**config.mk**
```make
export PLATFORM = ihp-sg13g2
export DESIGN_NAME = rfdp_fifo_ctrl
export DESIGN_NICKNAME = d
export VERILOG_FILES = /design/src/rtl/rfdp_fifo_ctrl.sv
export SDC_FILE = /design/constraint.sdc
export NUM_CORES = 1
export LEC_CHECK = 0
export ABC_AREA = 1
export BUFFER_PORTS_ARGS = -buffer_cell sg13g2_buf_2
export CORE_ASPECT_RATIO = 1.2
export CORE_MARGIN = 18
export CORE_UTILIZATION = 45
export CTS_CLUSTER_DIAMETER = 80
export DETAILED_ROUTE_END_ITERATION = 7
export GPL_TIMING_DRIVEN = 1
export HOLD_SLACK_MARGIN = 0.03
export PLACE_DENSITY = 0.81
export SYNTH_ARGS = -nofsm -noshare
export SYNTH_HDL_FRONTEND = slang
export SYNTH_SLANG_ARGS = --single-unit
```
**constraint.sdc**
```tcl
create_clock -name clk -period 4.3 [get_ports clk]
set_input_delay 0.43 -clock clk [delete_from_list [all_inputs] [get_ports clk]]
set_output_delay 0.43 -clock clk [all_outputs]
set_load 0.02 [all_outputs]
```
**src/rtl/rfdp_fifo_ctrl.sv**
```systemverilog
// Valid/ready FIFO sequencer around an external rfdp dual-port macro.
// Reads are issued on credit into a small skid buffer that hides the macro read latency.
module rfdp_fifo_ctrl #(
  parameter  int DEPTH  = 512,
  parameter  int WIDTH  = 32,
  parameter  int RD_LAT = 2,
  localparam int AW     = $clog2(DEPTH),
  localparam int SKID   = RD_LAT + 1,
  localparam int LW     = $clog2(DEPTH + SKID + 1)
) (
  input  logic             clk,
  input  logic             rst,
  input  logic             flush,
  input  logic             s_valid,
  output logic             s_ready,
  input  logic [WIDTH-1:0] s_data,
  output logic             m_valid,
  input  logic             m_ready,
  output logic [WIDTH-1:0] m_data,
  output logic [LW-1:0]    level,
  output logic [AW-1:0]    aa,
  output logic             cena,
  input  logic [WIDTH-1:0] qa,
  output logic [AW-1:0]    ab,
  output logic [WIDTH-1:0] db,
  output logic             cenb
);

  localparam int SPW = (SKID > 1) ? $clog2(SKID) : 1;
  localparam int SCW = $clog2(SKID + 1);

  logic [AW-1:0]    wptr, rptr;
  logic [AW:0]      ram_cnt;
  logic [RD_LAT-1:0] vld;
  logic [WIDTH-1:0] skid_mem [SKID];
  logic [SPW-1:0]   skid_hd, skid_tl;
  logic [SCW-1:0]   skid_cnt;
  logic [LW-1:0]    vld_cnt, credit;
  logic             push, pop, issue, cap;

  function automatic logic [SPW-1:0] skid_inc(input logic [SPW-1:0] p);
    return (p == SPW'(SKID - 1)) ? '0 : p + 1'b1;
  endfunction

  always_comb begin
    vld_cnt = '0;
    for (int i = 0; i < RD_LAT; i++) vld_cnt = vld_cnt + LW'(vld[i]);
  end

  assign s_ready = !rst && (ram_cnt != (AW+1)'(DEPTH));
  assign m_valid = !rst && (skid_cnt != '0);
  assign push    = s_valid && s_ready;
  assign pop     = m_valid && m_ready;
  // Credit counts skid entries plus reads still travelling through the macro.
  assign credit  = LW'(skid_cnt) + vld_cnt - LW'(pop);
  assign issue   = !rst && (ram_cnt != '0) && (credit < LW'(SKID));
  assign cap     = vld[RD_LAT-1];

  // The macro output register is gated by cena, so it stays on outside reset.
  assign cena   = !rst;
  assign aa     = rst ? '0 : rptr;
  assign ab     = rst ? '0 : wptr;
  assign db     = s_data;
  assign cenb   = push;
  assign m_data = skid_mem[skid_hd];
  assign level  = rst ? '0 : LW'(ram_cnt) + vld_cnt + LW'(skid_cnt);

  always_ff @(posedge clk) begin
    if (rst || flush) begin
      wptr     <= '0;
      rptr     <= '0;
      ram_cnt  <= '0;
      vld      <= '0;
      skid_hd  <= '0;
      skid_tl  <= '0;
      skid_cnt <= '0;
    end else begin
      if (push) wptr <= wptr + 1'b1;
      if (issue) rptr <= rptr + 1'b1;
      if (push && !issue) ram_cnt <= ram_cnt + 1'b1;
      else if (!push && issue) ram_cnt <= ram_cnt - 1'b1;
      vld <= (vld << 1) | RD_LAT'(issue);
      if (cap) skid_tl <= skid_inc(skid_tl);
      if (pop) skid_hd <= skid_inc(skid_hd);
      if (cap && !pop) skid_cnt <= skid_cnt + 1'b1;
      else if (!cap && pop) skid_cnt <= skid_cnt - 1'b1;
    end
  end

  // Skid storage needs no reset; occupancy is tracked by skid_cnt alone.
  always_ff @(posedge clk) begin
    if (!rst && !flush && cap) skid_mem[skid_tl] <= qa;
  end

endmodule

```
# After elaboration in Yosys (flattened, before gate mapping)
# Memories as Yosys holds them, arrays and structs flattened. A register that Yosys moved wholly into a read port is not among the register bits.
# Index checks and enable logic that the tools add are counted.
# word_totals
memories,1
register_bits,36
input_bits,69
mem_bits_rw,96
# op_classes
n_reduce_logical,23
order_cmp,1
muxes,13
eq_ne,3
bitwise,1
addsub,13
# memory_table
name,words,width,rd,rd_clocked_by_memory_dff,wr,line,text
skid_mem,3,32,1,1,1,35,logic [WIDTH-1:0] skid_mem [SKID];
# ops
cell,count
two-way mux 10 bit,3
adder 10 x 2 -> 10 bit,2
adder 9 x 1 -> 9 bit (second input constant),2
two-way mux 9 bit,2
logical AND 1 bit,12
two-way mux 2 bit,6
adder 10 x 1 -> 10 bit (second input constant),1
less-than comparator 10 x 2 -> 1 bit (second input constant),1
!= test 10 bit (second input constant),1
nonzero test 10 bit,1
subtractor 10 x 1 -> 10 bit (second input constant),1
adder 2 x 1 -> 2 bit (second input constant),3
logical NOT 1 bit,6
nonzero test 2 bit,3
== test 2 bit (second input constant),2
subtractor 3 x 1 -> 4 bit,1
adder 2 x 2 -> 3 bit,1
adder 1 x 1 -> 2 bit,1
two-way mux 1 bit,2
bitwise OR 2 x 1 -> 2 bit,1
subtractor 2 x 1 -> 2 bit (second input constant),1
logical OR 1 bit,1

# Depth between registers and ports, before layout
# Gate-level depths: netlist of the first run.
# depth
depth_word,9
mapped_depth,18
depth_no_buf,18

# Least setup slack after synthesis of the first run
# OpenSTA, ideal clock, no wires.
# synth_path
path_kind,flip-flop to output port
start,register ram_cnt[0]
end,output port level[8]
setup_slack_ps,2432
stages_incl_launch_ff,16
required_ps,3870
arrival_ps,1438
n_path_buf,0
path_cell_list,dfrbpq_1 -> xor2_1 -> nand2_1 -> inv_1 -> a21oi_1 -> nor2_2 -> nand2_1 -> o21ai_1 -> nand2_1 -> nor2_1 -> nand2_1 -> nor2_2 -> nand2_1 -> inv_1 -> nor2_1 -> nor3_1
# synth_between
elab_chain_len,3
# synth_lines
item,line,text
start: declaration,33,logic [AW:0] ram_cnt;
start signal: assignment,80,if (push && !issue) ram_cnt <= ram_cnt + 1'b1;
start signal: assignment,81,else if (!push && issue) ram_cnt <= ram_cnt - 1'b1;
adder 10 x 2 -> 10 bit (2 in series),66,assign level = rst ? '0 : LW'(ram_cnt) + vld_cnt + LW'(skid_cnt);
two-way mux 10 bit,66,
end: declaration,20,"output logic [LW-1:0] level,"
# Every way passes these cells.

# Worst setup path after layout of the first run
# layout_path
start,register ram_cnt[0]
end,output port level[9]
# Same word-level chain as after synthesis.

==> results.ini, run 1 <==
[drt]
metal3WireLength_um=9507
wl_metal2_um=13060
drt_first_pass_iters=4
vias=5981
dr_wl_metal4_um=728
wl_per_cell_um=20.73
via_per_inst=5.321
ant_nets=0
drt-initial-drc-count=343
drt-total-wl_um=23300
route.detailed.drc=0

[sta]
rsz0062_at_grt=no
slew_viol_final=0
clock_skew_ps=12.33
max_slew_margin_pct=85.44
setup_viol=0
hold_violations=0
setup_ws_ps=1803
period_share_pct=58.06
drv_fanout=1
tns_ps=0
tightest_slew_ps=365.0
min_period_ps=2497
max_freq_mhz=400.6

[worst_hold_path]
holdPathEnd=skid_mem[2][7]
hold_path.class=in -> reg
worstHoldStart=qa[7]
hold_path_depth=3

[outcome]
status=finished, violations left
violations=fanout limit

[run]
drv_cap=0

[setup_path]
reg2reg_depth=15
r2r_setup_slack_ps=2250
arrival_ps=2070
regToRegStartpoint=ram_cnt[3]
cp_common_cell=nand2_1
cp.required_ps=3870
reg2reg_to=ram_cnt[9]
critPathLaunchType=register
end_kind=primary output
max_stage_delay_ps=270
crit_path_top_delay_cell=dfrbpq_1
crit_chain=xor2_1, nand2_1, inv_1, a21oi_1, nor2_2, nand2_1, o21ai_1, nand2_1, nor2_1, nand2_1, nor2_2, nand2_1, nor2_2, o21ai_1, a21oi_1, buf_2
crit_path_max_fanout=5
path_class=reg -> out

[place]
io_buffers=100
place_ws_ps=2110
place.gp.congestion=0.5183
hpwl_um=17950

[power_and_ir_drop]
max-vdd-ir-drop_v=0.004857
p_leak_uw=0.7889
power_density_nw_per_um2=237.2

[synthesis]
syn-cell-area_um2=12350
synth_top_area_share_pct=53.18
synth_top_area_cell=dfrbpq_1
synth_ff_type=dfrbpq_1
synthCells=853
seq_area_frac_synth_pct=53.18
synth_common_cells=nand2_1 (168), dfrbpq_1 (134), o21ai_1 (118)
ys_ff_latch=134
syn_area_per_cell_um2=14.47
synth.area.top_cells=dfrbpq_1 (53%), nand2_1 (9.9%), o21ai_1 (8.7%)
synthDistinctLibCells=26
synth_most_common_cell=nand2_1
yosysWarnings=1

[clock_network]
cts_buffers=49
cts_setup_buffers=0
post_cts_resized=0
clkTransAtPathRegs_ps=30
htreeDepth=5
cts_tree=built
clk-insertion-delay-late_ps=370
root_buffer=buf_8
numClockSinks=134
hold_buffers=0
clock_path_buffers=3

[floorplanning]
io_pins=165
die_area_um2=40700
coreArea_um2=26780
start_util_pct=46.10
die_w_um=187.2
die_height_um=217.4
rows=47
n_tap_cell=0

[global_route]
grt_util_all_layers_pct=7.631
grt_pass1_wl_um=36920
grt_antenna_before_repair=0
globalRoute.totalOverflow=0
grt_pass1_vias=5839
grt_max_degree=17

[cells_and_area]
drive_above_1_share_pct=16.28
n_antenna_cell=0
area_growth_pct=26.41
nets=1189
fillers=1445

==> per-stage QoR <==
| step | instances | area (um^2) | hold slack (ps) | total power (uW) | util [%] |
|---|---|---|---|---|---|
| 6_report | 1124 | 15610 | 275.7 | 3702 | 58.28 |
| 3_3_place_gp | 1069 | 14070 | 277.0 | 2143 | 52.54 |
| 5_1_grt | 1124 | 15610 | 236.4 | 3820 | 58.28 |
| 2_1_floorplan | 986 | 13310 | 267.9 | 2059 | - |
| 3_5_place_dp | 1069 | 14070 | 281.2 | 2150 | 52.54 |
| 4_1_cts | 1124 | 15610 | 248.5 | 3718 | 58.28 |
==> metal layers <==
| metal | track usage, % | up-vias | part of all wire, % |
|---|---|---|---|
| Metal5 | 0 | - | 0 |
| Metal4 | 0.03275 | 0 | 3.1 |
| Metal3 | 11.15 | 143 | 41 |
| Metal2 | 20.47 | 2637 | 56 |
| Metal1 | - | 3201 | - |
==> worst max-delay path: cells and delay by family, from the launching register on <==
kind | cells | cell delay [ps]
AOI/OAI and AO/OA | 4 | 290
xor gates and xnor gates | 1 | 160
buffers and inverters | 2 | 170
DFF | 1 | 270
and+or+nand+nor | 9 | 820
==> sequential cells by signal, indices dropped and copies added, names as in the netlist, named ones only <==
signal    flops
rptr          9
ram_cnt      10
skid_hd       2
vld           2
skid_tl       2
wptr          9
skid_mem     96
skid_cnt      2
==> where the power goes <==
group | switching (uW) | internal, uW
clock network | 457 | 1100
registers | 29.7 | 1780
logic | 203 | 127
total | 689 | 3010
==> how the worst max path moves through the flow <==
stage | from | endpoint | slack [ps] | cells past startpoint
detailed placement | rst | ram_cnt[9] | 2110 | 17
floorplan | ram_cnt[0] | level[8] | 2430 | 15
CTS | ram_cnt[0] | level[9] | 1790 | 16
global placement | rst | ram_cnt[9] | 2130 | 16
global route | ram_cnt[1] | level[9] | 1610 | 15
finish | ram_cnt[0] | level[9] | 1800 | 16
==> kinds of logic (layout without fill, tap and decap cells) <==
kind of cell           after synthesis  in the layout  synth area share, %
AND/OR/NAND/NOR                    308            308                19.89
AO/OA/AOI/OAI                      204            204                15.45
buffers and inverters              194            332                10.01
flip-flops                         134            134                53.18
XOR/XNOR                            12             12                1.411
other                                1            134              0.05879
==> final cells by class <==
cell class	count	area, um^2	share of cell area (%)
flip-flops and latches	134	6565	42.06
tie cells	134	972.5	6.232
repair buffers	160	1343	8.604
inverters	117	651.4	4.174
clock buffers	49	1504	9.638
clock inverters	6	32.66	0.2093
multi-input cells	524	4538	29.08
==> placed cells by master (no fill, tap or decap), drive strengths merged <==
master,count
nand3,11
tiehi,134
nand3b,1
dfrbpq,134
nor2,73
nand2b,1
xnor2,11
inv,123
buf,209
nor3,28
a22oi,32
o21ai,118
and2,2
xor2,1
a21oi,54
nand2,177
nor2b,15
Power figures use the tool's default switching activity.
==> run 2, diff against run 1 <==
- PLACE_DENSITY: 0.81 -> 0.84
- clock period: 4.3 -> 2.21 ns (I/O delays scaled with it)
==> results.ini, run 2 (synthesized netlist as in run 1, its figures left out) <==
[outcome]
status=finished, violations left
violations=fanout limit

[floorplanning]
die_height_um=217.4  ; unchanged
coreArea_um2=26780  ; unchanged
die_w_um=187.2  ; unchanged
die_area_um2=40700  ; unchanged
n_tap_cell=0  ; unchanged
start_util_pct=46.10  ; unchanged
rows=47  ; unchanged
io_pins=165  ; unchanged

[drt]
ant_nets=0  ; unchanged
wl_per_cell_um=20.49  ; -1.1%
via_per_inst=5.275  ; -0.87%
vias=6050  ; +1.2%
drt_first_pass_iters=4  ; unchanged
drt-total-wl_um=23500  ; +0.89%
drt-initial-drc-count=337  ; -1.7%
route.detailed.drc=0  ; unchanged

[sta]
clock_skew_ps=24.87  ; +12.54 ps
hold_violations=0  ; unchanged
tightest_slew_ps=271.9  ; -93.04 ps
setup_viol=0  ; unchanged
setup_ws_ps=145.8  ; -1658 ps
drv_fanout=1  ; unchanged
period_share_pct=93.40
hold_slack_ps=66.19  ; -209.5 ps
max_slew_margin_pct=89.15  ; +3.7 points
slew_viol_final=0  ; unchanged
max_freq_mhz=484.4
min_period_ps=2064

[clock_network]
clkTransAtPathRegs_ps=30  ; about the same
root_buffer=buf_8
numClockSinks=134  ; unchanged
clk-insertion-delay-late_ps=380  ; about the same
cts_tree=built
htreeDepth=5  ; unchanged
clock_path_buffers=3  ; unchanged
cts_buffers=49  ; unchanged

[cells_and_area]
fillers=1389  ; -3.9%
mostFrequentLayoutCells=nand2_1 (161), tiehi (134), dfrbpq_1 (129)
ff_latch_area_um2=6574  ; +0.14%
final_cells=1147  ; +2.0%
nets=1212  ; +1.9%
final_common_cell=nand2_1
n_antenna_cell=0  ; unchanged
drive_above_1_share_pct=18.40  ; +2.1 points
regMostFlops=skid_mem
multi_input_area_um2=4578  ; +0.88%
area_growth_pct=29.19
largest_reg_flops=96  ; unchanged
top_regs=skid_mem (96), ram_cnt (10)
finish.utilization_pct=59.56  ; +1.3 points

[setup_path]
end_kind=primary output
critPathLaunchType=register
cp.required_ps=1990  ; -1880 ps
endpoint=level[9]
path_class=reg -> out
cp-startpoint=vld[1]
r2r_setup_slack_ps=320  ; -1930 ps
arrival_ps=1840  ; -230 ps
reg2reg_depth=17  ; +2
crit_path_max_fanout=3  ; -2
reg2reg_to=ram_cnt[9]
regToRegStartpoint=ram_cnt[0]

[power_and_ir_drop]
p_seq_share_pct=48.6  ; -0.3 points
max-vdd-ir-drop_v=0.004736  ; -2.5%
pwr-share-comb_pct=9.2  ; +0.3 points
power_density_nw_per_um2=453.8  ; +91%
p_leak_uw=0.7825  ; -0.81%
swShare_pct=18.82  ; +0.21 points
p_switching_uw=1362  ; +98%
clock_power_share_pct=42.2  ; about the same
p_int_uw=5875  ; +95%

[global_route]
grt_util_all_layers_pct=7.631  ; unchanged
grt_max_degree=17  ; unchanged
grt_pass1_vias=5990  ; +2.6%
grt_antenna_before_repair=0  ; unchanged
globalRoute.totalOverflow=0  ; unchanged
grt_pass1_wl_um=36970  ; +0.14%

[run]
drv_cap=0  ; unchanged

[place]
place_ws_ps=340.5  ; -1769 ps
hpwl_um=17500  ; -2.5%
place.gp.congestion=0.5104  ; -1.5%
io_buffers=100  ; unchanged
placed_cells=1076  ; +0.65%

[worst_hold_path]
hold_path.class=in -> reg

run 2: worst min-delay path by stage:
stage,from,to,slack [ps],cells after the start
CTS,qa[27],skid_mem[1][27],40,3
finish,qa[28],skid_mem[1][28],70,3
detailed placement,skid_mem[1][27],skid_mem[1][27],280,2
global route,qa[12],skid_mem[1][12],30,3
global placement,skid_mem[2][29],skid_mem[2][29],280,2
floorplan,skid_mem[2][0],skid_mem[2][0],270,2
run 2: timing repair:
action,in CTS,in global routing
resized for setup,2,16
endpoints found under the setup margin,2,3
hold endpoints to repair,0,20
hold buffers,0,9
setup buffers,0,7
pin swaps,0,7
run 2: metrics by stage:
step                setup TNS (ps)  cell area, um^2  power (uW)
finish                           0            15950        7238
CTS                              0            15700        7244
global route                -33.51            15950        7476
floorplan                        0            13310        4006
global placement                 0            14150        4160
detailed placement               0            14160        4178
run 2: layout make-up:
class                   instances  area share (%)
multi-input cells             524           28.70
inverters                     117           4.118
tie cells                     134           6.098
clock buffers                  49           9.431
repair buffers                183           10.23
clock inverters                 6          0.2048
flip-flops and latches        134           41.22
run 2: routing by layer:
layer   part of all wire (%)  vias to the layer above  routed length [um]  track usage [%]
Metal2                    56                     2672               13270            19.99
Metal4                   2.3                        2                 536          0.06551
Metal1                     -                     3255                   -                -
Metal5                 0.026                        -                   6                0
Metal3                    41                      121                9687            11.50
run 2: power by group through the flow:
| stage | Combinational [uW] | Clock (uW) | Sequential [uW] |
|---|---|---|---|
| after floorplan | 479 | 0 | 3530 |
| after global placement | 623 | 0 | 3540 |
| after detailed placement | 637 | 0 | 3540 |
| after CTS | 644 | 3080 | 3520 |
| after global routing | 731 | 3220 | 3520 |
| final | 664 | 3060 | 3520 |
run 2: worst max-delay path: stages, from the launching register on:
cell and delay [ps]:
dfrbpq_2 190, xnor2_1 120, inv_1 70, nand2_2 50, inv_2 40, a21oi_2 40, nor2_2 90, nand2_2 60
o21ai_1 80, nand2_2 100, nor2_2 90, nand2_2 60, nor2_2 100, nand2_2 70, nor2_2 80, o21ai_1 70
a21oi_1 70, buf_2 110
==> run 3, diff against run 2 <==
- RECOVER_POWER: not set -> 100
==> results.ini, run 3 (synthesized netlist as in run 1, its figures left out) <==
[power_and_ir_drop]
max-vdd-ir-drop_v=0.005096  ; +7.6%
power_density_nw_per_um2=456.8  ; +0.66%
p_leak_uw=0.7801  ; -0.30%

[cells_and_area]
n_antenna_cell=0  ; unchanged
fillers=1435  ; +3.3%
nets=1212  ; unchanged
multi_input_area_um2=4552  ; -0.55%
mostFrequentLayoutCells=nand2_1 (161), buf_1 (136), tiehi (134)
ff_latch_area_um2=6574  ; unchanged
area_growth_pct=27.73
drive_above_1_share_pct=11.33  ; -7.1 points
largest_reg_flops=96  ; unchanged
final_common_cell=nand2_1
regMostFlops=skid_mem
finish.utilization_pct=58.89  ; -0.67 points
top_regs=skid_mem (96), ram_cnt (10)
final_cells=1147  ; unchanged

[floorplanning]
io_pins=165  ; unchanged
coreArea_um2=26780  ; unchanged
start_util_pct=46.10  ; unchanged
die_area_um2=40700  ; unchanged
die_w_um=187.2  ; unchanged
die_height_um=217.4  ; unchanged
n_tap_cell=0  ; unchanged
rows=47  ; unchanged

[setup_path]
path_class=reg -> out
arrival_ps=1840  ; about the same
crit_buf_inv=3  ; unchanged
path_depth=17  ; unchanged
max_stage_delay_ps=190  ; about the same
end_kind=primary output
reg2reg_depth=17  ; unchanged
crit_chain=xnor2_1, inv_1, nand2_2, inv_2, a21oi_2, nor2_2, nand2_2, o21ai_1, nand2_2, nor2_2, nand2_2, nor2_2, nand2_2, nor2_2, o21ai_1, a21oi_1, buf_2
crit_path_max_fanout=3  ; unchanged
critPathLaunchType=register
cp_common_cell=nand2_2
crit_path_top_delay_cell=dfrbpq_2
crit_family=simple AND/OR/NAND/NOR gates
cp.required_ps=1990  ; about the same

[clock_network]
cts_buffers=49  ; unchanged
clkTransAtPathRegs_ps=20  ; about the same
numClockSinks=134  ; unchanged
clk-insertion-delay-late_ps=380  ; about the same
clock_path_buffers=3  ; unchanged
htreeDepth=5  ; unchanged
root_buffer=buf_8
cts_tree=built

[global_route]
grt_pass1_vias=5990  ; unchanged
grt_pass1_wl_um=36970  ; unchanged
grt_max_degree=17  ; unchanged
grt_antenna_before_repair=0  ; unchanged
grt_util_all_layers_pct=7.631  ; unchanged
globalRoute.totalOverflow=0  ; unchanged

[place]
place.gp.congestion=0.5104  ; unchanged
hpwl_um=17500  ; unchanged
place_ws_ps=340.5  ; unchanged
io_buffers=100  ; unchanged
placed_cells=1076  ; unchanged

[drt]
drt-initial-drc-count=351  ; +4.2%
vias=6078  ; +0.46%
ant_nets=0  ; unchanged
route.detailed.drc=0  ; unchanged
via_per_inst=5.299  ; +0.46%
wl_per_cell_um=20.50  ; about the same
drt-total-wl_um=23510  ; about the same
drt_first_pass_iters=4  ; unchanged

[run]
drv_cap=0  ; unchanged

[worst_hold_path]
hold_path.class=in -> reg
hold_path_depth=3  ; unchanged

[sta]
hold_slack_ps=66.54  ; +0.3444 ps
hold_violations=0  ; unchanged
setup_viol=0  ; unchanged
min_period_ps=2065  ; +0.4870 ps
tightest_slew_ps=263.4  ; -8.558 ps
max_slew_margin_pct=89.50  ; +0.34 points
drv_fanout=1  ; unchanged
period_share_pct=93.43  ; about the same
max_freq_mhz=484.3  ; about the same
tns_ps=0  ; unchanged
clock_skew_ps=26.71  ; +1.844 ps
slew_viol_final=0  ; unchanged
setup_ws_ps=145.3  ; -0.4870 ps

[outcome]
status=finished, violations left
violations=fanout limit

==> run 3: routing by layer <==
metal | GRT usage, % | vias to the layer above | routed length, um
Metal3 | 11.50 | 121 | 9772
Metal2 | 19.99 | 2697 | 13050
Metal1 | - | 3258 | -
Metal4 | 0.06551 | 2 | 689
Metal5 | 0 | - | 2
==> run 3: worst paths after layout <==
path / slack [ps] / from / endpoint
setup / recovery: 150 / vld[1] / level[9]
setup reg to reg: 220 / ram_cnt[0] / ram_cnt[9]
hold / removal: 70 / qa[28] / skid_mem[1][28]
hold reg to reg: 290 / skid_mem[2][18] / skid_mem[2][18]
==> run 3: layout make-up <==
cell class | instances | share of cell area, %
Clock buffer | 49 | 9.539
Clock inverter | 6 | 0.2071
Inverter | 117 | 4.119
Multi-Input combinational cell | 524 | 28.87
Sequential cell | 134 | 41.69
Tie cell | 134 | 6.167
Timing Repair Buffer | 183 | 9.412
==> run 3: what timing repair did <==
item / 4_1_cts / 5_1_grt
hold endpoints to repair: 0 / 20
cloned: 0 / 0
setup buffers: 0 / 7
hold buffers: 0 / 9
setup endpoints to repair: 2 / 3
gates resized for setup: 2 / 16
pin swaps: 0 / 7
==> run 3: report_power, final <==
part	total (uW)	switching (uW)	internal (uW)
sequential	3520	50.9	3470
combinational	631	398	232
clock	3060	904	2150
total	7200	1350	5850
==> run 3: worst register-to-register path: stages, from the launching register on <==
cell and delay, ps:
dfrbpq_2 180, buf_1 110, inv_1 100, nand2_1 80, nor2b_2 60, nand3_1 80, nand2_1 50, nor2_1 70
nor2_2 140, buf_2 170, xnor2_1 160, nand2_2 80, nor3_1 140, nand3_1 190, nand2_2 70, nand2_2 60
nand2_2 30, nor2b_2 90
==> run 3: metrics by stage <==
step	total power, uW	cell area (um^2)
3_5_place_dp	4178	14160
6_report	7203	15770
3_3_place_gp	4160	14150
4_1_cts	7244	15700
2_1_floorplan	4006	13310
5_1_grt	7444	15770
